===== config.mk =====
export PLATFORM = ihp-sg13g2
export DESIGN_NAME = cpu_clock_ctrl
export DESIGN_NICKNAME = d
export VERILOG_FILES = /design/src/rtl/cpu_debug_pkg.sv /design/src/rtl/button_debounce.sv /design/src/rtl/cpu_clock_ctrl.sv
export SDC_FILE = /design/constraint.sdc
export NUM_CORES = 1
export LEC_CHECK = 0
export BUFFER_PORTS_ARGS = -buffer_cell sg13g2_buf_2
export CORE_MARGIN = 24
export CORE_UTILIZATION = 50
export CTS_CLUSTER_SIZE = 6
export DETAILED_ROUTE_END_ITERATION = 12
export PLACE_DENSITY = 0.76
export SYNTH_ARGS = -nofsm -noshare
export SYNTH_HDL_FRONTEND = slang
export SYNTH_SLANG_ARGS = --single-unit

===== constraint.sdc =====
create_clock -name clock_input -period 2.5 [get_ports clock_input]
set_clock_uncertainty 0.2 [all_clocks]
set_input_delay 0.75 -clock clock_input [delete_from_list [all_inputs] [get_ports clock_input]]
set_output_delay 0.75 -clock clock_input [all_outputs]
set_load 0.005 [all_outputs]

===== src/rtl/cpu_debug_pkg.sv =====
// Shared constants for the CPU clock/debug controller: mode encodings and
// the width of the CPU tick counter.
package cpu_debug_pkg;

   // Mode input encodings; 2'b11 is reserved and behaves like halt.
   localparam logic [1:0] MODE_HALT = 2'b00;
   localparam logic [1:0] MODE_RUN  = 2'b01;
   localparam logic [1:0] MODE_STEP = 2'b10;

   // Width of the free-running CPU tick counter (wraps to zero).
   localparam int TICK_COUNT_WIDTH = 16;

endpackage : cpu_debug_pkg


===== src/rtl/button_debounce.sv =====
// Push-button conditioner: 2-FF synchroniser followed by a debounce counter.
// The accepted level changes only after DEBOUNCE_CYCLES consecutive
// synchronised samples that disagree with it; a 0->1 change of the accepted
// level produces a single-cycle press pulse. Releases produce no pulse.
module button_debounce #(
   parameter int DEBOUNCE_CYCLES = 4096
)(
   input  logic clock_input,
   input  logic reset,
   input  logic raw,
   output logic level,
   output logic press
);

   localparam int                CNT_W     = (DEBOUNCE_CYCLES > 2) ? $clog2(DEBOUNCE_CYCLES) : 1;
   localparam logic [CNT_W-1:0]  CNT_LAST  = CNT_W'(DEBOUNCE_CYCLES - 1);

   logic             r_sync1;
   logic             r_sync2;
   logic             r_level;
   logic             r_press;
   logic [CNT_W-1:0] r_count;

   // Two-stage synchroniser for the asynchronous button input.
   always_ff @(posedge clock_input or negedge reset) begin
      if (!reset) begin
         r_sync1 <= 1'b0;
         r_sync2 <= 1'b0;
      end else begin
         r_sync1 <= raw;
         r_sync2 <= r_sync1;
      end
   end

   // Count consecutive samples that differ from the accepted level; a sample
   // matching the level restarts the run, the last one of a full run flips it.
   always_ff @(posedge clock_input or negedge reset) begin
      if (!reset) begin
         r_count <= '0;
         r_level <= 1'b0;
         r_press <= 1'b0;
      end else if (r_sync2 == r_level) begin
         r_count <= '0;
         r_press <= 1'b0;
      end else if (r_count == CNT_LAST) begin
         r_count <= '0;
         r_level <= r_sync2;
         r_press <= r_sync2;
      end else begin
         r_count <= r_count + 1'b1;
         r_press <= 1'b0;
      end
   end

   assign level = r_level;
   assign press = r_press;

endmodule : button_debounce


===== src/rtl/cpu_clock_ctrl.sv =====
// CPU clock-enable and debug probe controller. A free-running divider
// provides a selectable tap; rising edges of that tap become one-clock
// cpu_tick pulses in run mode, or are gated by debounced step presses in
// step mode. Each tick latches the selected probe channel and counts.
//
// cpu_tick handshake: cpu_tick is a registered, single-cycle enable; the CPU
// advances exactly once for each clock in which cpu_tick is high, with no
// back-pressure. probe_out/tick_count reflect that tick one clock later.
module cpu_clock_ctrl
   import cpu_debug_pkg::*;
#(
   parameter int DIV_WIDTH       = 25,
   parameter int DEBOUNCE_CYCLES = 4096,
   parameter int PROBE_CHANNELS  = 4,
   parameter int PROBE_WIDTH     = 16
)(
   input  logic                                     clock_input,
   input  logic                                     reset,
   input  logic [1:0]                               mode,
   input  logic [$clog2(DIV_WIDTH)-1:0]             div_sel,
   input  logic                                     step_button,
   input  logic                                     probe_button,
   input  logic [PROBE_CHANNELS*PROBE_WIDTH-1:0]    probe_in,
   output logic                                     cpu_tick,
   output logic                                     slow_clock,
   output logic [PROBE_WIDTH-1:0]                   probe_out,
   output logic [$clog2(PROBE_CHANNELS)-1:0]        probe_channel,
   output logic [TICK_COUNT_WIDTH-1:0]              tick_count
);

   localparam int               SEL_W   = $clog2(DIV_WIDTH);
   localparam int               CH_W    = $clog2(PROBE_CHANNELS);
   localparam logic [SEL_W-1:0] SEL_MAX = SEL_W'(DIV_WIDTH - 1);

   logic [DIV_WIDTH-1:0]        r_divider;
   logic                        r_tap_prev;
   logic [SEL_W-1:0]            r_sel_prev;
   logic                        r_step_pending;
   logic                        r_cpu_tick;
   logic [PROBE_WIDTH-1:0]      r_probe_out;
   logic [CH_W-1:0]             r_channel;
   logic [TICK_COUNT_WIDTH-1:0] r_tick_count;

   logic [SEL_W-1:0]            w_sel_eff;
   logic                        w_tap;
   logic                        w_sel_changed;
   logic                        w_edge;
   logic                        w_tick_next;
   logic                        w_pending_next;
   logic                        w_step_press;
   logic                        w_probe_press;
   logic                        w_step_level_unused;
   logic                        w_probe_level_unused;
   logic [CH_W-1:0]             w_channel_next;
   logic [CH_W-1:0]             w_channel_load;
   logic [PROBE_WIDTH-1:0]      w_channel_word [PROBE_CHANNELS];

   // Clamp the tap select so out-of-range values pick the top divider bit.
   assign w_sel_eff     = (div_sel > SEL_MAX) ? SEL_MAX : div_sel;
   assign w_tap         = r_divider[w_sel_eff];
   // A select change reloads the tap history without reporting an edge, so
   // switching taps can never manufacture a spurious tick.
   assign w_sel_changed = (div_sel != r_sel_prev);
   assign w_edge        = w_tap & ~r_tap_prev & ~w_sel_changed;

   // Free-running divider plus one-cycle history of the selected tap.
   always_ff @(posedge clock_input or negedge reset) begin
      if (!reset) begin
         r_divider  <= '0;
         r_tap_prev <= 1'b0;
         r_sel_prev <= '0;
      end else begin
         r_divider  <= r_divider + 1'b1;
         r_tap_prev <= w_tap;
         r_sel_prev <= div_sel;
      end
   end

   button_debounce #(
      .DEBOUNCE_CYCLES (DEBOUNCE_CYCLES)
   ) u_step_debounce (
      .clock_input (clock_input),
      .reset       (reset),
      .raw         (step_button),
      .level       (w_step_level_unused),
      .press       (w_step_press)
   );

   button_debounce #(
      .DEBOUNCE_CYCLES (DEBOUNCE_CYCLES)
   ) u_probe_debounce (
      .clock_input (clock_input),
      .reset       (reset),
      .raw         (probe_button),
      .level       (w_probe_level_unused),
      .press       (w_probe_press)
   );

   // Tick and step-pending decision for this cycle, using the live mode so a
   // mode change acts on the first clock it is seen.
   always_comb begin
      w_tick_next    = 1'b0;
      w_pending_next = 1'b0;
      case (mode)
         MODE_RUN: begin
            w_tick_next = w_edge;
         end
         MODE_STEP: begin
            if (w_edge && r_step_pending) begin
               // Serve the pending step; a press arriving now is absorbed.
               w_tick_next = 1'b1;
            end else begin
               w_pending_next = r_step_pending | w_step_press;
            end
         end
         default: begin
            // Halt (and reserved 2'b11): no ticks, pending step discarded.
            w_tick_next    = 1'b0;
            w_pending_next = 1'b0;
         end
      endcase
   end

   // Registered tick pulse and step-pending flag.
   always_ff @(posedge clock_input or negedge reset) begin
      if (!reset) begin
         r_cpu_tick     <= 1'b0;
         r_step_pending <= 1'b0;
      end else begin
         r_cpu_tick     <= w_tick_next;
         r_step_pending <= w_pending_next;
      end
   end

   // Split the flat probe bus into per-channel words.
   genvar g_ch;
   generate
      for (g_ch = 0; g_ch < PROBE_CHANNELS; g_ch++) begin : g_probe_split
         assign w_channel_word[g_ch] = probe_in[g_ch*PROBE_WIDTH +: PROBE_WIDTH];
      end
   endgenerate

   // Channel count is a power of two, so the natural wrap gives N-1 -> 0.
   assign w_channel_next = r_channel + 1'b1;
   assign w_channel_load = w_probe_press ? w_channel_next : r_channel;

   // Probe latch, channel select and tick counter; a probe press reloads the
   // new channel immediately and wins over a coincident tick's old channel.
   always_ff @(posedge clock_input or negedge reset) begin
      if (!reset) begin
         r_channel    <= '0;
         r_probe_out  <= '0;
         r_tick_count <= '0;
      end else begin
         if (w_probe_press) begin
            r_channel <= w_channel_next;
         end
         if (w_probe_press || r_cpu_tick) begin
            r_probe_out <= w_channel_word[w_channel_load];
         end
         if (r_cpu_tick) begin
            r_tick_count <= r_tick_count + 1'b1;
         end
      end
   end

   assign cpu_tick      = r_cpu_tick;
   assign slow_clock    = w_tap;
   assign probe_out     = r_probe_out;
   assign probe_channel = r_channel;
   assign tick_count    = r_tick_count;

endmodule : cpu_clock_ctrl

===== ihp-sg13g2_excerpts/config.mk =====
# From ihp-sg13g2/config.mk (excerpt)
# A value set with ?= is a default, which the design's own settings replace.
export DONT_USE_CELLS += \
sg13g2_lgcp_1 \
sg13g2_sighold \
sg13g2_slgcp_1 \
sg13g2_dfrbp_2
export IO_PLACER_V ?= Metal2
export IO_PLACER_H ?= Metal3
export MIN_ROUTING_LAYER    ?= Metal2
export MAX_ROUTING_LAYER    ?= Metal5

===== ihp-sg13g2_excerpts/tech.lef =====
# From ihp-sg13g2/lef/sg13g2_tech.lef (excerpt)
LAYER Metal2
  TYPE ROUTING ;
  DIRECTION VERTICAL ;
  PITCH 0.48 ;
  WIDTH 0.20 ;
END Metal2
LAYER Metal3
  TYPE ROUTING ;
  DIRECTION HORIZONTAL ;
  PITCH 0.42 ;
  WIDTH 0.20 ;
END Metal3
LAYER Metal4
  TYPE ROUTING ;
  DIRECTION VERTICAL ;
  PITCH 0.48 ;
  WIDTH 0.20 ;
END Metal4
LAYER Metal5
  TYPE ROUTING ;
  DIRECTION HORIZONTAL ;
  PITCH 0.42 ;
  WIDTH 0.20 ;
END Metal5
# From ihp-sg13g2/lef/sg13g2_stdcell.lef (excerpt)
SITE CoreSite
  CLASS CORE ;
  SIZE 0.48 BY 3.78 ;
END CoreSite

===== ihp-sg13g2_excerpts/setRC.tcl =====
# From ihp-sg13g2/setRC.tcl (excerpt)
# Resistance in kohm and capacitance in pF, per um of wire. Final timing uses extracted values instead.
set_layer_rc -layer Metal2 -resistance 2.53519E-03 -capacitance 1.69121E-04
set_layer_rc -layer Metal3 -resistance 1.54329E-03 -capacitance 1.82832E-04
set_layer_rc -layer Metal4 -resistance 6.31424E-04 -capacitance 1.66454E-04
set_layer_rc -layer Metal5 -resistance 6.84051E-04 -capacitance 8.57431E-05
set_wire_rc -signal -resistance 2.07259E-03 -capacitance 1.73072E-04
set_wire_rc -clock -resistance 2.48603E-03 -capacitance 1.44812E-04

===== ihp-sg13g2_excerpts/cells.lib =====
/* Parts of the Liberty data used for synthesis and timing (excerpt, values as in the source).
   Cells: for some kinds of gate, the type with the most instances after synthesis of run 1. It also
   covers part of the worst setup path after layout of run 1. Some of that path's arcs have their
   delay table, in full. Of an arc's conditions, only those that set its delay on the path are kept.
   Everything else is left out. */
/* ihp-sg13g2/lib/sg13g2_stdcell_typ_1p20V_25C.lib */
library (sg13g2_stdcell_typ_1p20V_25C) {
  delay_model : table_lookup;
  capacitive_load_unit (1,pf);
  leakage_power_unit : "1pW";
  time_unit : "1ns";
  voltage_unit : "1V";
  nom_temperature : 25;
  nom_voltage : 1.2;
  operating_conditions (sg13g2_stdcell_typ_1p20V_25C) {
    process : 1;
    temperature : 25;
    voltage : 1.2;
  }
  lu_table_template (TIMING_DELAY_7x7ds1) {
    variable_1 : input_net_transition;
    variable_2 : total_output_net_capacitance;
  }
  cell (sg13g2_a22oi_1) {
    area : 10.8486;
    pin (Y) {
      direction : "output";
      function : "!((A1*A2)+(B1*B2))";
      timing () {
        related_pin : "B2";
        timing_sense : negative_unate;
        timing_type : combinational;
        when : "(A1 * !A2)";
        cell_fall (TIMING_DELAY_7x7ds1) {
          index_1 ("0.0186, 0.0966, 0.174, 0.3294, 0.6408, 1.263, 2.5074");
          index_2 ("0.001, 0.0234, 0.039, 0.0648, 0.108, 0.18, 0.3");
          values ( \
            "0.0346027, 0.128508, 0.192537, 0.297978, 0.474808, 0.768829, 1.25867", \
            "0.0598503, 0.170419, 0.23514, 0.340913, 0.517417, 0.811947, 1.30177", \
            "0.0741788, 0.206527, 0.275347, 0.382694, 0.559502, 0.853616, 1.34394", \
            "0.0935818, 0.263053, 0.343488, 0.461037, 0.642365, 0.936887, 1.42612", \
            "0.1207, 0.346919, 0.449692, 0.590871, 0.795374, 1.10384, 1.59528", \
            "0.156251, 0.466003, 0.601299, 0.786018, 1.0386, 1.39681, 1.92503", \
            "0.202641, 0.623543, 0.812434, 1.06019, 1.39482, 1.84742, 2.47895" \
          );
        }
      }
    }
    pin (A1) {
      direction : "input";
      capacitance : 0.00310361;
    }
    pin (A2) {
      direction : "input";
      capacitance : 0.00309569;
    }
    pin (B1) {
      direction : "input";
      capacitance : 0.00303787;
    }
    pin (B2) {
      direction : "input";
      capacitance : 0.00301539;
    }
  }
  cell (sg13g2_buf_16) {
    area : 45.36;
    pin (X) {
      direction : "output";
      function : "A";
      timing () {
        related_pin : "A";
        timing_sense : positive_unate;
        timing_type : combinational;
        cell_fall (TIMING_DELAY_7x7ds1) {
          index_1 ("0.0186, 0.0966, 0.174, 0.3294, 0.6408, 1.263, 2.5074");
          index_2 ("0.001, 0.3744, 0.624, 1.0368, 1.728, 2.88, 4.8");
          values ( \
            "0.0631229, 0.12956, 0.165312, 0.223308, 0.320019, 0.480939, 0.749005", \
            "0.100157, 0.167888, 0.203552, 0.261638, 0.358405, 0.519348, 0.78702", \
            "0.124746, 0.194519, 0.230303, 0.288416, 0.385101, 0.546034, 0.813954", \
            "0.160312, 0.234926, 0.270804, 0.328902, 0.425571, 0.586231, 0.854067", \
            "0.208986, 0.292811, 0.329244, 0.386726, 0.482565, 0.643289, 0.910704", \
            "0.26891, 0.367907, 0.406347, 0.464199, 0.560185, 0.719694, 0.985989", \
            "0.346639, 0.465055, 0.50836, 0.569306, 0.66554, 0.826143, 1.0922" \
          );
        }
      }
    }
    pin (A) {
      direction : "input";
      capacitance : 0.0170499;
    }
  }
  cell (sg13g2_dfrbpq_1) {
    area : 48.9888;
    cell_leakage_power : 510.516;
    pin (Q) {
      direction : "output";
      function : "IQ";
    }
    pin (CLK) {
      direction : "input";
      capacitance : 0.00276968;
    }
    pin (D) {
      direction : "input";
      capacitance : 0.00141962;
    }
    pin (RESET_B) {
      direction : "input";
      capacitance : 0.00508666;
    }
    ff (IQ,IQN) {
      clear : "RESET_B'";
      clocked_on : "CLK";
      next_state : "D";
    }
  }
  cell (sg13g2_mux2_1) {
    area : 18.144;
    cell_leakage_power : 246.339;
    pin (X) {
      direction : "output";
      function : "(!S*A0)+(S*A1)";
    }
    pin (A0) {
      direction : "input";
      capacitance : 0.00278055;
    }
    pin (A1) {
      direction : "input";
      capacitance : 0.00288461;
    }
    pin (S) {
      direction : "input";
      capacitance : 0.00505031;
    }
  }
  cell (sg13g2_nand2_1) {
    area : 7.2576;
    cell_leakage_power : 81.2456;
    pin (Y) {
      direction : "output";
      function : "!(A*B)";
    }
    pin (A) {
      direction : "input";
      capacitance : 0.00288593;
    }
    pin (B) {
      direction : "input";
      capacitance : 0.00297812;
    }
  }
  cell (sg13g2_nor2_1) {
    area : 7.2576;
    cell_leakage_power : 82.9235;
    pin (Y) {
      direction : "output";
      function : "!(A+B)";
    }
    pin (A) {
      direction : "input";
      capacitance : 0.00304068;
    }
    pin (B) {
      direction : "input";
      capacitance : 0.00291906;
    }
  }
  cell (sg13g2_xnor2_1) {
    area : 14.5152;
    cell_leakage_power : 194.767;
    pin (Y) {
      direction : "output";
      function : "!(A^B)";
    }
    pin (A) {
      direction : "input";
      capacitance : 0.00562179;
    }
    pin (B) {
      direction : "input";
      capacitance : 0.00508831;
    }
  }
}

After elaboration in Yosys (flattened, before gate mapping):

Cells that the tools add are included.

* $add $sub $neg: 5
* magnitude comparators: 3
* equality and inequality tests: 7
* multiplexer cells: 19
* bitwise logic cells: 8
* reductions and logical operators: 4

Operators with widths (count)
* $mux 12: 4
* $bmux 16 s2: 1
* $mux 16: 2
* $add 25x1->25 const B: 1
* $add 12x1->12 const B: 2
* $eq 12x12->1 const B: 2
* $add 16x1->16 const B: 1
* $mux 1: 8
* $lt 5x6->1 const B: 1
* $bmux 1 s5: 1
* $gt 5x5->1 const B: 1
* $mux 5: 1
* $ne 5x5->1: 1
* $not 1->1: 4
* $reduce_and 2->1: 2
* $ge 3x3->1 const B: 1
* $not 2->3: 1
* $add 2x1->2 const B: 1
* $and 1x1->1: 2
* $eq 1x1->1: 2
* $eq 2x1->1 const B: 1
* $eq 2x2->1 const B: 1
* $mux 2: 1
* $pmux 1 s2: 1
* other kinds (3): 3

* register bits: 99
* output and inout bits: 36
* logic and storage cells: 64

Logic depth before layout (Yosys ltp):

Gate-level depths: netlist of run 1.

* depth after elaboration: 9
* gate-level depth with buffers: 8
* depth with buffers taken out: 6

Cells and area by module:

From an unflattened synthesis of run 1, not the netlist that was laid out.

* cells, all modules: 396
* area total of the unflattened synthesis: 8623.8 um^2

By module, submodules not included
* cpu_clock_ctrl: instances 1, cells each 260, area an instance 5993.0 um^2, seq. area each 3282.2 um^2
* button_debounce: instances 2, cells each 68, area an instance 1315.4 um^2, seq. area each 783.8 um^2

Worst setup path before layout of run 1:

OpenSTA, ideal clock, no wires.

* path type: input to output
* from: input port div_sel[2]
* to: output port slow_clock
* arrival: 1.589 ns
* data required time: 1.550 ns
* slack: -0.039 ns
* cell stages on the path: 5
* buffers on the path: 2
* cell sequence: buf_1 -> buf_2 -> mux2_1 -> mux4_1 -> mux4_1

* word-level cells in the longest chain between the ends: 4

RTL lines
* from (decl): line cpu_clock_ctrl.sv:20 `input logic [$clog2(DIV_WIDTH)-1:0] div_sel,`
* $gt 5x5->1: line cpu_clock_ctrl.sv:59 `assign w_sel_eff = (div_sel > SEL_MAX) ? SEL_MAX : div_sel;`
* $mux 5 (*): line cpu_clock_ctrl.sv:59
* $bmux 1 s5 (*): line cpu_clock_ctrl.sv:60 `assign w_tap = r_divider[w_sel_eff];`
* $mux 1 (not written as such) (*): line cpu_clock_ctrl.sv:60
* to (decl): line cpu_clock_ctrl.sv:25 `output logic slow_clock,`

Mark *: on every way between the ends. The rest lies on a longest branch, timed or not. The select of a mux whose other input is x is not followed.

Worst setup path in the final report of run 1:

Ends and elaborated chain as after synthesis.

Cells and area after synthesis of run 1, for the excerpt's cell types:

Instances and area
* dfrbpq_1: count 99, area of all instances 4849.9 um^2
* xnor2_1: count 46, area of all instances 667.7 um^2
* nor2_1: count 29, area of all instances 210.5 um^2
* nand2_1: count 24, area of all instances 174.2 um^2
* mux2_1: count 21, area of all instances 381.0 um^2
* a22oi_1: count 2, area of all instances 21.7 um^2
* other types (23): count 152, area of all instances 2179.1 um^2
* total: count 373, area of all instances 8484.1 um^2

Worst setup path after layout of run 1, arc by arc:

Loads are pin plus wire capacitance. Wire resistance can move a delay away from a plain table lookup.

* path type: input to output
* arrival at the input port: 0.7500 ns

Arc by arc
* buf_16: timing arc A -> X, edge in and out fall -> fall, input wire delay 0.0003 ns, slew at the input 0.0005 ns, output load 0.0479 pF, cell delay 0.0627 ns
* buf_16: timing arc A -> X, edge in and out fall -> fall, input wire delay 0.0004 ns, slew at the input 0.0238 ns, output load 0.0390 pF, cell delay 0.0722 ns
* buf_8: timing arc A -> X, edge in and out fall -> fall, input wire delay 0.0006 ns, slew at the input 0.0231 ns, output load 0.0098 pF, cell delay 0.0683 ns
* buf_2: timing arc A -> X, edge in and out fall -> fall, input wire delay 0.0001 ns, slew at the input 0.0195 ns, output load 0.0205 pF, cell delay 0.0874 ns
* o21ai_1: timing arc A2 -> Y, edge in and out fall -> rise, input wire delay 0.0004 ns, slew at the input 0.0431 ns, output load 0.0066 pF, cell delay 0.1075 ns
* a22oi_1: timing arc B2 -> Y, edge in and out rise -> fall, input wire delay 0.0001 ns, slew at the input 0.1005 ns, output load 0.0061 pF, cell delay 0.0862 ns
* mux4_1: timing arc A2 -> X, edge in and out fall -> fall, input wire delay 0.0001 ns, slew at the input 0.0731 ns, output load 0.0090 pF, cell delay 0.2210 ns
* buf_2: timing arc A -> X, edge in and out fall -> fall, input wire delay 0.0002 ns, slew at the input 0.0554 ns, output load 0.0111 pF, cell delay 0.0918 ns

* arrival: 1.5495 ns
* data required time: 1.5500 ns
* slack: 0.0005 ns

==> results.md, run 1 <==
- Traced cell by cell, the critical path runs through buf_16, buf_16, buf_8, buf_2, o21ai_1, a22oi_1, mux4_1, buf_2.
- The average via count per standard cell is between 5 and 6.
- In the routed design, unresolved DRC markers number 0.
- Synthesis inferred 99 register bits.
- The number of maximum-capacitance violations is 0.
- The final layout contains about 590 nets.
- Synthesis produced a netlist with a net count of between 400 and 500.
- The minimum period implied by the final worst setup slack is between 2000 and 2500 ps.
- The final critical path takes up between 90% and 100% of the cycle.
- VDD sags by at most just over 4 mV.
- The final reports fail on max-fanout violations.
- The max-fanout violation count was 1.
- After synthesis, the cell types taking the most area are sg13g2_dfrbpq_1, sg13g2_mux4_1, sg13g2_xnor2_1, sg13g2_mux2_1, sg13g2_xor2_1.
- The number of setup violations in the final report is 0.
- The biggest fanout along the worst timing path is 7.
- After the first detailed-routing iteration, the DRC count stood at between 150 and 200.
- The number of hold-slack violations in the final timing report is 0.
- From synthesis to final layout, the design area changed by 20.1%.
- The HPWL after detailed placement is between 10 and 15 mm.
- For this run, the number of Yosys warnings is 1.
- Across every metal layer, demand over resource in global routing totals around 6.3%.
- The synthesized area per cell is around 23 sq um.
- For this run, the slowest stage of the critical path takes around 220 ps.
- The kind of critical path is input pin to output port.
- The worst max-slew margin expressed relative to the limit is between 80 and 90%.
- The clock net in this run drives a total of 99 sinks.
- The region available for standard cell placement spans approximately 16000 sq um.
- The distinct cell type count of the synthesized netlist is 29.
- In the post-synthesis netlist, the cell with the most instances is sg13g2_dfrbpq_1.
- The number of rows created at floorplan is 33.
- Hold timing on the final database bottoms out at a slack of around 3.7 ps.
- The number of levels in the clock H-tree is 4.
- The clock insertion delay at the later pin of the skew report is ~340 ps.
- The transition time at the pin with the least slew margin is ~390 ps.
- The number of buffers and inverters on the critical path is 5.
- The kind of end point of the critical path is an output port.
- The flow ran to the end, but the final reports show violations.
- The total overflow reported by the global router is 0.
- The most common flop cell mapped by yosys is sg13g2_dfrbpq_1.
- The routed layout has 3118 vias.
- Detailed routing placed a total of between 5 and 6 mm of wire on Metal3.
- Setup repair after global routing could not meet its margin everywhere.
- The detailed router put a total of about 9 mm of wire on Metal2.
- The startpoint class of the critical path is an input pin.
- Once the floorplan was initialized, standard cells occupied a little over half of the core.
- The die is 178 um tall.
- Fill cells in the final layout number between 700 and 800.
- In this run the power density over the cells is between 300 and 400 nW/um^2.
- In the final layout, the share of cells above drive strength 1 is about 27%.
- The commonest cells after synthesis are sg13g2_dfrbpq_1, sg13g2_xnor2_1, sg13g2_nor2_1.
- At the end of routability-driven placement, the weighted congestion stood at ~0.52.
- The wire length on Metal4 is about 260 um.
- Tap insertion was completed with 0 tapcells.
- In this run the tool buffered the top-level ports with between 100 and 150 buffer cells.
- Summed over all layers, the routed wires come to approximately 15 mm.
- Of all cell types, the one taking the most synthesized area is sg13g2_dfrbpq_1.
- The worst hold path belongs to the class register to register.
- The sequential share of the synthesized area is a little under three fifths.
- The cell at the root of the clock tree is sg13g2_buf_4.
- The synthesized design devotes to its leading area cell type between 50 and 60% of total area.
- The number of buffers added by the clock tree synthesis step is 17.
- The number of slew-limit violations in the final report is 0.
- Measured along the x axis, the die boundary spans 178 um.
- The required time at the endpoint of the critical path is around 1600 ps.
- The buffer depth of the longest clock path is 2.
- Grouping stages by cell kind, the critical path spends the most delay in buffers and inverters.
- The via count of the first global-routing pass is ~3300.
- The arrival time at the worst endpoint is roughly 1600 ps.
- The clock slew seen by the registers of the worst setup and hold paths is approximately 40 ps.
- The first-pass iteration count of the detailed router is 4.
- Measured on the finished design, the core utilization comes to between 60% and 70%.
- Pin placement for this block handled between 100 and 150 I/O pins.
- On the critical path, the stage with the largest delay is an instance of sg13g2_mux4_1.
- The uppermost signal routing layer after detailed routing is Metal4.
- The number of diodes is 0.
- After detailed routing, the average wire length per cell comes to about 28 um.
- The maximum achievable frequency is ~400 MHz.
- The cell area after synthesis is about 8500 sq um.
- The first global-routing pass estimated between 20 and 25 mm of wire.
- The die covers 31800 sq um.
- The maximum number of pins on one net before global-route repair is 17.
- In this run the remaining antenna-violating nets after routing total 0.
- The cell count after synthesis came out at approximately 370.
- For this design the static power due to leakage is between 400 and 500 nW.
- The number of antenna violations at the first check in global routing is 0.
- The slack of the worst reg-to-reg path is between 700 and 800 ps.
- The TritonCTS clock tree is built.
-- state kept, by name, summed over array words and instances (netlist names), 2 cells and up --
name,cells
r_divider,25
u_step_debounce.r_count,12
u_probe_debounce.r_count,12
r_sel_prev,5
probe_out,16
probe_channel,2
tick_count,16
-- kinds of logic (layout without fill, tap and decap cells) --
family / after synthesis / in the layout / share of synthesized area (%)
xor gates and xnor gates: 71 / 71 / 12.1
AOI/OAI and AO/OA: 14 / 14 / 1.62
and+or+nand+nor: 113 / 113 / 12.1
muxes: 41 / 41 / 13.5
DFF: 99 / 99 / 57.2
buffers and inverters: 35 / 190 / 3.44
-- worst register-to-register path, stage delays in order, from the launching register on --
cell and delay, ps:
sg13g2_dfrbpq_1 200, sg13g2_xor2_1 350, sg13g2_buf_1 410, sg13g2_mux4_1 330, sg13g2_mux2_1 120
-- routing by layer --
metal / track usage (%) / vias up
Metal1: - / 1683
Metal3: 8.76 / 44
Metal5: 0 / -
Metal2: 17.3 / 1391
Metal4: 0 / 0
-- timing repair --
item,4_1_cts,5_1_grt
hold buffers,1,0
pin swaps,4,4
setup buffers,4,0
hold endpoints to repair,1,0
gates resized for setup,8,8
setup endpoints to repair,1,1
-- stage by stage --
stage	total power, W	TNS [ps]	setup slack, ps	cells	area, sq um
2_1_floorplan	0.00225	0	1.66	373	8500
3_3_place_gp	0.00234	-3.04	-3.04	493	9520
3_5_place_dp	0.00234	-41.8	-41.8	493	9520
4_1_cts	0.00323	0	14.7	528	10100
5_1_grt	0.00331	-31.0	-31.0	528	10200
6_report	0.00321	0	0.537	528	10200
-- area by class of cell --
cell class	instances	area, sq um	area share, %
timing repair buffer	148	1460	14.4
sequential	99	4850	47.6
clock buffer	17	392	3.84
inverter	12	67.1	0.659
clock inverter	13	70.8	0.694
multi-input combinational	239	3350	32.9
-- power breakdown --
group,switching [W],internal (W)
Combinational,0.0000642,0.0000980
Sequential,0.0000133,0.00216
Clock,0.000377,0.000499
-- final timing paths --
| kind | from | to | cells after the start |
|---|---|---|---|
| max | div_sel[2] | slow_clock | 8 |
| min | u_probe_debounce.r_sync1 | u_probe_debounce.r_sync2 | 0 |
| max reg2reg | probe_channel[0] | probe_out[7] | 4 |
| min reg2reg | u_probe_debounce.r_sync1 | u_probe_debounce.r_sync2 | 0 |
| max in group asynchronous | reset | r_divider[11] | 3 |
| min in group asynchronous | reset | r_divider[17] | 1 |
-- cells in the final DEF, fill, tap and decap left out, drive strengths merged --
| master | instances |
|---|---|
| nand3 | 19 |
| o21ai | 6 |
| a22oi | 2 |
| nand4 | 13 |
| inv | 25 |
| dlygate4sd3 | 1 |
| and4 | 7 |
| nor4 | 2 |
| xor2 | 25 |
| xnor2 | 46 |
| nand2b | 1 |
| nand2 | 25 |
| and2 | 5 |
| and3 | 2 |
| buf | 164 |
| nor3 | 6 |
| mux4 | 20 |
| nor2 | 30 |
| a21oi | 4 |
| nor2b | 3 |
| dfrbpq | 99 |
| mux2 | 21 |
| a21o | 2 |
Note: power is estimated with default switching activity, not from simulation.
==> run 2, diff against run 1 <==
--- a/config.mk
+++ b/config.mk
@@ -8,9 +8,9 @@
 export BUFFER_PORTS_ARGS = -buffer_cell sg13g2_buf_2
 export CORE_MARGIN = 24
 export CORE_UTILIZATION = 50
-export CTS_CLUSTER_SIZE = 6
 export DETAILED_ROUTE_END_ITERATION = 12
 export PLACE_DENSITY = 0.76
 export SYNTH_ARGS = -nofsm -noshare
 export SYNTH_HDL_FRONTEND = slang
+export SYNTH_HIERARCHICAL = 1
 export SYNTH_SLANG_ARGS = --single-unit
==> constraint.sdc (replaced) <==
create_clock -name clock_input -period 2.78 [get_ports clock_input]
set_clock_uncertainty 0.2 [all_clocks]
set_input_delay 0.834 -clock clock_input [delete_from_list [all_inputs] [get_ports clock_input]]
set_output_delay 0.834 -clock clock_input [all_outputs]
set_load 0.005 [all_outputs]
==> results.md, run 2 <==
- The combined area of the multi-input logic cells is 3570 sq um (+6.4%).
- The number of primary I/O pins was 111 (unchanged).
- The first-pass iteration count of the detailed router is 4 (unchanged).
- The number of antenna-violating nets in the routed design was 0 (unchanged).
- The final total power was 0.00294 W (-8.4%).
- The area share of the leading cell type in the synthesized netlist is 56.2% (-0.93 points).
- The sum of buffers and inverters on the critical path is 3 (-2).
- The peak per-stage delay on the critical path is 160 ps (-60 ps).
- After synthesis, the cell types taking the most area are sg13g2_dfrbpq_1, sg13g2_mux4_1, sg13g2_xnor2_1, sg13g2_mux2_1, sg13g2_xor2_1.
- The number of fill cells is 819 (+9.6%).
- The register cell area after layout is 4850 sq um (unchanged).
- The vias after detailed routing came to 3511 (+13%).
- The count of warnings emitted by yosys is 5 (+4).
- The cell sitting at the root of the clock tree is a sg13g2_buf_4.
- Static timing analysis puts the maximum clock frequency at roughly 370 MHz.
- The transition time at the pin with the least slew margin was 579 ps (+188 ps).
- The global-route wire length before repair was 24.2 mm (+7.6%).
- The flip-flop count of the largest register, all copies and words added is 25 (unchanged).
- The power density over the cells is 285 nW/um^2 (-9.6%).
- The cell taking the most area after synthesis is sg13g2_dfrbpq_1.
- The number of antenna violations at the first check in global routing is 0 (unchanged).
- The most common flop cell mapped by yosys is sg13g2_dfrbpq_1.
- The distinct cell type count of the synthesized netlist was 27 (-6.9%).
- The standard cell with the maximum stage delay on the critical path is sg13g2_a21o_1.
- The maximum number of pins on one net before global-route repair is 17 (unchanged).
- The via count of the first global-routing pass is 3634 (+8.8%).
- The number of maximum-capacitance violations is 0 (unchanged).
- TritonCTS built the clock tree.
- The clock insertion delay at the later pin of the skew report came to 340 ps (about the same).
- The overall die area was 32200 sq um (+1.2%).
- The utilization after layout is 61.3% (-1.5 points).
- The number of slew-limit violations in the final report is 0 (unchanged).
- The synthesized area per cell is 21.8 sq um (-4.3%).
- The placeable core area came to 16800 sq um (+3.8%).
- The flow ran to the end, but the final reports show violations.
- The number of buffers added by the clock tree synthesis step came to 17 (unchanged).
- The average wire per standard cell is 27.9 um (-0.29%).
- The synthesized instance count was 396 (+6.2%).
- The worst hold path belongs to the class register to register.
- The overall global routing resource usage came to 6.60% (+0.33 points).
- The cell area after synthesis is 8620 sq um (+1.6%).
- The biggest fanout along the worst timing path was 6 (-1).
- The most common cell after layout, fill and taps aside is sg13g2_buf_2.
- The share of layout cells above drive strength 1 is 23.9% (-3.1 points).
- The leakage component of the power is 474 nW (+4.7%).
- The number of setup violations in the final report came to 0 (unchanged).
- The dominant cell by count in the synthesized netlist is sg13g2_dfrbpq_1.
- The number of rows created at floorplan was 34 (+3.0%).
- Grouping stages by cell kind, the critical path spends the most delay in compound AO/OA/AOI/OAI gates.
- The worst max-slew margin expressed relative to the limit is 76.9% (-7.5 points).
- The horizontal die dimension came to 179 um (+0.60%).
- The number of levels in the clock H-tree came to 4 (unchanged).
- The Metal2 layer wirelength in the final routing is 7.62 mm (-14%).
- Subtracting the final worst setup slack from the clock period gives between 2000 and 3000 ps.
- The number of DRC markers in iteration 0 is 288 (+82%).
- The arrival time at the worst endpoint is 1680 ps (+130 ps).
- The number of hold-slack violations in the final timing report came to 0 (unchanged).
- Leaving out fill and tap cells, the most frequent cells in the layout are sg13g2_buf_2, sg13g2_dfrbpq_1, sg13g2_xnor2_1, sg13g2_buf_1.
- The total overflow reported by the global router came to 0 (unchanged).
- The post-synthesis net count is 471 (+5.1%).
- The number of diodes came to 0 (unchanged).
- The startpoint class of the critical path is an input pin.
- STA classifies the critical path endpoint as an output port.
- The final net count came to 628 (+6.1%).
- The clock slew seen by the registers of the worst setup and hold paths was 40 ps (about the same).
- The final clock period utilization by the worst path is a little over nine tenths.
- The total wire length after detailed routing is 15.8 mm (+6.5%).
- The required time at the endpoint of the critical path is 1750 ps (+200 ps).
- The post-synthesis to final-layout area growth is 19.8%.
- The HPWL after detailed placement came to 12.3 mm (+3.9%).
- The checks that failed: max-fanout violations.
- The peak ir drop on the vdd network is 3.17 mV (-23%).
- The max-fanout violation count is 1 (unchanged).
- The average via count per standard cell is 6.23 (+5.4%).
- The kind of critical path is input pin to output port.
- The sequential share of the synthesized area came to 56.2% (-0.93 points).
- The detailed-routed wire length on Metal3 was 7.74 mm (+36%).
- The detailed-route DRC error count was 0 (unchanged).
- The critical path goes through buf_4, buf_8, nor2b_1, a221oi_1, o21ai_1, nand4_1, a21o_1, buf_2.
- The wire length on Metal4 is 385 um (+48%).
- The commonest cells after synthesis are sg13g2_dfrbpq_1, sg13g2_xnor2_1, sg13g2_mux2_1.
- The number of tap instances is 0 (unchanged).
- The buffer depth of the longest clock path is 2 (unchanged).
- The count of clock tree sinks is 99 (unchanged).
- The effective utilization at floorplan came to 51.2% (-1.1 points).
- The number of register bits inferred by synthesis is 99 (unchanged).
- Setup repair after global routing left no endpoint under its margin.
- The final-layout setup total negative slack is 0 ps (unchanged).
- The vertical die dimension was 179 um (+0.60%).
- Ranked by flip-flop count, first place goes to r_divider.
- The placer's final routability congestion estimate came to 0.586 (+12%).
- The quantity of I/O buffers inserted on ports came to 110 (unchanged).
run 2: repair_timing:
| action | in CTS | in global routing |
|---|---|---|
| endpoints found under the setup margin | 0 | 1 |
| resized for setup | 0 | 9 |
| hold buffers | 2 | 0 |
| endpoints found under the hold margin | 2 | 0 |
| setup buffers | 0 | 4 |
run 2: path summary, 6_finish.rpt:
| kind | start | end | slack, ps | cells after the start |
|---|---|---|---|---|
| max in group asynchronous | reset | u_probe_debounce/r_count[10] | 1280 | 3 |
| min in group asynchronous | reset | r_step_pending | 550 | 1 |
| worst max-delay path | div_sel[2] | slow_clock | 60 | 8 |
| worst min-delay path | tick_count[15] | tick_count[15] | 90 | 1 |
| worst min register to register | tick_count[15] | tick_count[15] | 90 | 1 |
| worst max register to register | probe_channel[0] | probe_out[5] | 1030 | 4 |
run 2: through the flow:
stage          instances  area [sq um]  setup WS, ps  hold WS, ps
2_1_floorplan        396          8620           125        -16.4
3_5_place_dp         528          9760          7.93        -12.0
4_1_cts              560         10300          5.69         96.3
5_1_grt              564         10300         0.957          104
6_report             564         10300          63.9         89.2
3_3_place_gp         528          9760          52.7        -13.6
run 2: area by class of cell:
class | count | share of cell area (%)
timing repair buffer | 152 | 13.2
sequential | 99 | 47.0
clock buffer | 17 | 3.79
inverter | 16 | 0.843
clock inverter | 13 | 0.685
multi-input combinational | 267 | 34.5
run 2: kinds of logic after synthesis:
family | synth area share, %
buf+inv | 2.46
compound gates | 3.39
flops | 56.2
mux | 13.6
simple gates | 14.7
xor+xnor | 9.59
run 2: per-layer routing:
layer	vias up	GRT usage [%]	share of wire, %
Metal5	-	0	0.032
Metal4	2	0.0427	2.4
Metal3	70	11.0	49
Metal2	1611	15.8	48
Metal1	1828	-	-
run 2: where the power goes:
part           switching, W  internal, W  total (W)
sequential        0.0000165      0.00196    0.00197
clock              0.000356     0.000449   0.000805
combinational     0.0000700    0.0000902   0.000160
==> run 3, diff against run 2 <==
--- a/config.mk
+++ b/config.mk
@@ -9,7 +9,7 @@
 export CORE_MARGIN = 24
 export CORE_UTILIZATION = 50
 export DETAILED_ROUTE_END_ITERATION = 12
-export PLACE_DENSITY = 0.76
+export PLACE_DENSITY = 0.75
 export SYNTH_ARGS = -nofsm -noshare
 export SYNTH_HDL_FRONTEND = slang
 export SYNTH_HIERARCHICAL = 1
==> results.md, run 3 (synthesis gave the netlist of run 2 again) <==
- The flow ran to the end, but the final reports show violations.
- The final reports fail on max-fanout violations.
- The number of DRC markers in iteration 0 is 217 (-25%).
- The overall global routing resource usage is 6.54% (-0.059 points).
- The total wire length after detailed routing was 15.5 mm (-1.4%).
- The signal on the critical path passes through buf_4, buf_2, nor2b_2, a221oi_1, o21ai_1, nand4_1, a21o_1, buf_2.
- The clock network fraction of design power is 27.1% (-0.3 points).
- The number of hold-slack violations in the final timing report came to 0 (unchanged).
- The minimum hold slack is 8.68 ps (-80.5 ps).
- The vertical die dimension came to 179 um (unchanged).
- The number of rows created at floorplan was 34 (unchanged).
- The final-layout setup total negative slack is 0 ps (unchanged).
- The horizontal die dimension is 179 um (unchanged).
- The vias after detailed routing is 3465 (-1.3%).
- STA classifies the critical path startpoint as an input pin.
- The cell at the root of the clock tree is sg13g2_buf_4.
- The transition time at the pin with the least slew margin is 397 ps (-183 ps).
- The switching power share of the total is 14.8% (-0.28 points).
- The internal power is 0.00249 W (about the same).
- The buffer depth of the longest clock path is 2 (unchanged).
- The maximum achievable frequency was 364 MHz (-1.1%).
- The combinational share of power is 5.4% (about the same).
- The HPWL after detailed placement is 12.4 mm (+0.81%).
- The required time at the endpoint of the critical path came to 1750 ps (about the same).
- The peak per-stage delay on the critical path is 160 ps (about the same).
- The worst setup path is of the input pin to output port kind.
- The number of antenna violations at the first check in global routing was 0 (unchanged).
- The power density over the cells was 284 nW/um^2 (-0.21%).
- Leaving out fill and tap cells, the most frequent cell in the layout is sg13g2_buf_2.
- The tightest min-delay check is of the register to register type.
- The kind of end point of the critical path is an output port.
- The max-fanout violation count is 1 (unchanged).
- The arrival time at the worst endpoint is 1710 ps (+30 ps).
- The final clock period utilization by the worst path is 98.7% (+1.0 points).
- The detailed-routed wire length on Metal3 came to 6.84 mm (-12%).
- The first-pass iteration count of the detailed router is 4 (unchanged).
- The clock slew seen by the registers of the worst setup and hold paths came to 40 ps (about the same).
- The number of maximum-capacitance violations is 0 (unchanged).
- More flip-flops sit in one register than any other, and that register is r_divider.
- The Metal2 layer wirelength in the final routing came to 8.37 mm (+9.8%).
- The quantity of I/O buffers inserted on ports is 110 (unchanged).
- The flip-flop count of the largest register, all copies and words added is 25 (unchanged).
- The post-synthesis to final-layout area growth is 19.6%.
- The via count of the first global-routing pass came to 3624 (-0.28%).
- The effective utilization at floorplan is 51.2% (unchanged).
- The number of levels in the clock H-tree is 4 (unchanged).
- The placeable core area was 16800 sq um (unchanged).
- The number of antenna-violating nets in the routed design is 0 (unchanged).
- The total overflow reported by the global router is 0 (unchanged).
- The number of tap instances is 0 (unchanged).
- The biggest fanout along the worst timing path is 7 (+1).
- The minimum period implied by the final worst setup slack is 2750 ps (+29.0 ps).
- The global-route wire length before repair was 23.8 mm (-1.5%).
- The post-route non-filler standard cell count is 564 (unchanged).
- The overall die area is 32200 sq um (unchanged).
- The utilization after layout is 61.2% (-0.11 points).
- The average via count per standard cell came to 6.14 (-1.3%).
- The detailed-route DRC error count is 0 (unchanged).
- The number of slew-limit violations in the final report was 0 (unchanged).
- Leaving out fill and tap cells, the most frequent cells in the layout are sg13g2_buf_2, sg13g2_dfrbpq_1, sg13g2_xnor2_1, sg13g2_buf_1.
- The peak ir drop on the vdd network is 4.99 mV (+57%).
- The count of clock tree sinks is 99 (unchanged).
- The TritonCTS clock tree is built.
- For this design, the slowest cell found on the critical path is sg13g2_a21o_1.
- By instance count, the cell type seen most on the critical path is sg13g2_buf_2.
- The number of primary I/O pins is 111 (unchanged).
- The average wire per standard cell is 27.6 um (-1.4%).
- The clock insertion delay at the later pin of the skew report came to 330 ps (about the same).
- The wire length on Metal4 came to 326 um (-15%).
- The net switching power of the design is 0.000433 W (-2.2%).
- The number of diodes is 0 (unchanged).
- The final net count is 628 (unchanged).
- The number of setup violations in the final report was 0 (unchanged).
- The cell family contributing the most delay on the critical path is compound AO/OA/AOI/OAI gates.
- The sequential group share of total power is 67.5% (+0.3 points).
- The leakage component of the power came to 476 nW (+0.44%).
- The worst max-slew margin expressed relative to the limit is 84.2% (+7.3 points).
- The placer's final routability congestion estimate was 0.582 (-0.63%).
- The share of layout cells above drive strength 1 came to 24.1% (+0.18 points).
- The number of placed cells counting well taps is 531 (+0.57%).
- The number of buffers added by the clock tree synthesis step is 17 (unchanged).
- The sum of buffers and inverters on the critical path is 3 (unchanged).
- The maximum number of pins on one net before global-route repair is 17 (unchanged).
run 3: cell types whose count changed in the layout (fill, tap and decap cells not counted):
cell,previous run,this run
sg13g2_buf_1,35,37
sg13g2_nor2b_1,14,12
sg13g2_nor2b_2,0,2
sg13g2_buf_8,18,17
sg13g2_dlygate4sd3_1,2,1
run 3: area by class of cell:
cell class	count	area (sq um)
fill	824	6530
sequential	99	4850
multi-input combinational	267	3570
timing repair buffer	152	1340
clock buffer	17	392
inverter	16	87.1
clock inverter	13	70.8
run 3: timing repair:
action | in CTS | in global routing
hold buffers | 1 | 0
pin swaps | 1 | 3
gates resized for setup | 1 | 6
setup endpoints to repair | 1 | 1
endpoints found under the hold margin | 1 | 0
setup buffers | 0 | 2
run 3: final timing paths:
kind / depth (start not counted) / start / slack (ps) / endpoint
worst max-delay path: 8 / div_sel[2] / 30 / slow_clock
worst min-delay path: 0 / u_probe_debounce/r_sync1 / 9 / u_probe_debounce/r_sync2
worst max register to register: 6 / r_divider[0] / 1020 / r_divider[24]
worst min register to register: 0 / u_probe_debounce/r_sync1 / 9 / u_probe_debounce/r_sync2
max in group asynchronous: 3 / reset / 1330 / tick_count[14]
min in group asynchronous: 1 / reset / 530 / u_step_debounce/r_sync2
run 3: power by group through the flow:
stage / sequential, W / combinational (W) / clock (W)
6_report: 0.00198 / 0.000158 / 0.000795
5_1_grt: 0.00198 / 0.000172 / 0.000872
4_1_cts: 0.00198 / 0.000157 / 0.000816
3_5_place_dp: 0.00200 / 0.000154 / 0
3_3_place_gp: 0.00199 / 0.000151 / 0
2_1_floorplan: 0.00199 / 0.0000559 / 0
run 3: layer usage:
layer / vias to the layer above / track usage [%] / share of wire [%]
Metal5: - / 0 / 0.039
Metal3: 75 / 9.74 / 44
Metal4: 2 / 0 / 2.1
Metal2: 1558 / 17.3 / 54
Metal1: 1830 / - / -
run 3: stage by stage:
| stage | setup WS (ps) | total power, W | instance area, sq um |
|---|---|---|---|
| global route | -0.309 | 0.00302 | 10300 |
| floorplan | 125 | 0.00205 | 8620 |
| CTS | 1.43 | 0.00295 | 10300 |
| global placement | 53.7 | 0.00214 | 9780 |
| detailed placement | -9.71 | 0.00215 | 9780 |
| finish | 34.9 | 0.00293 | 10300 |
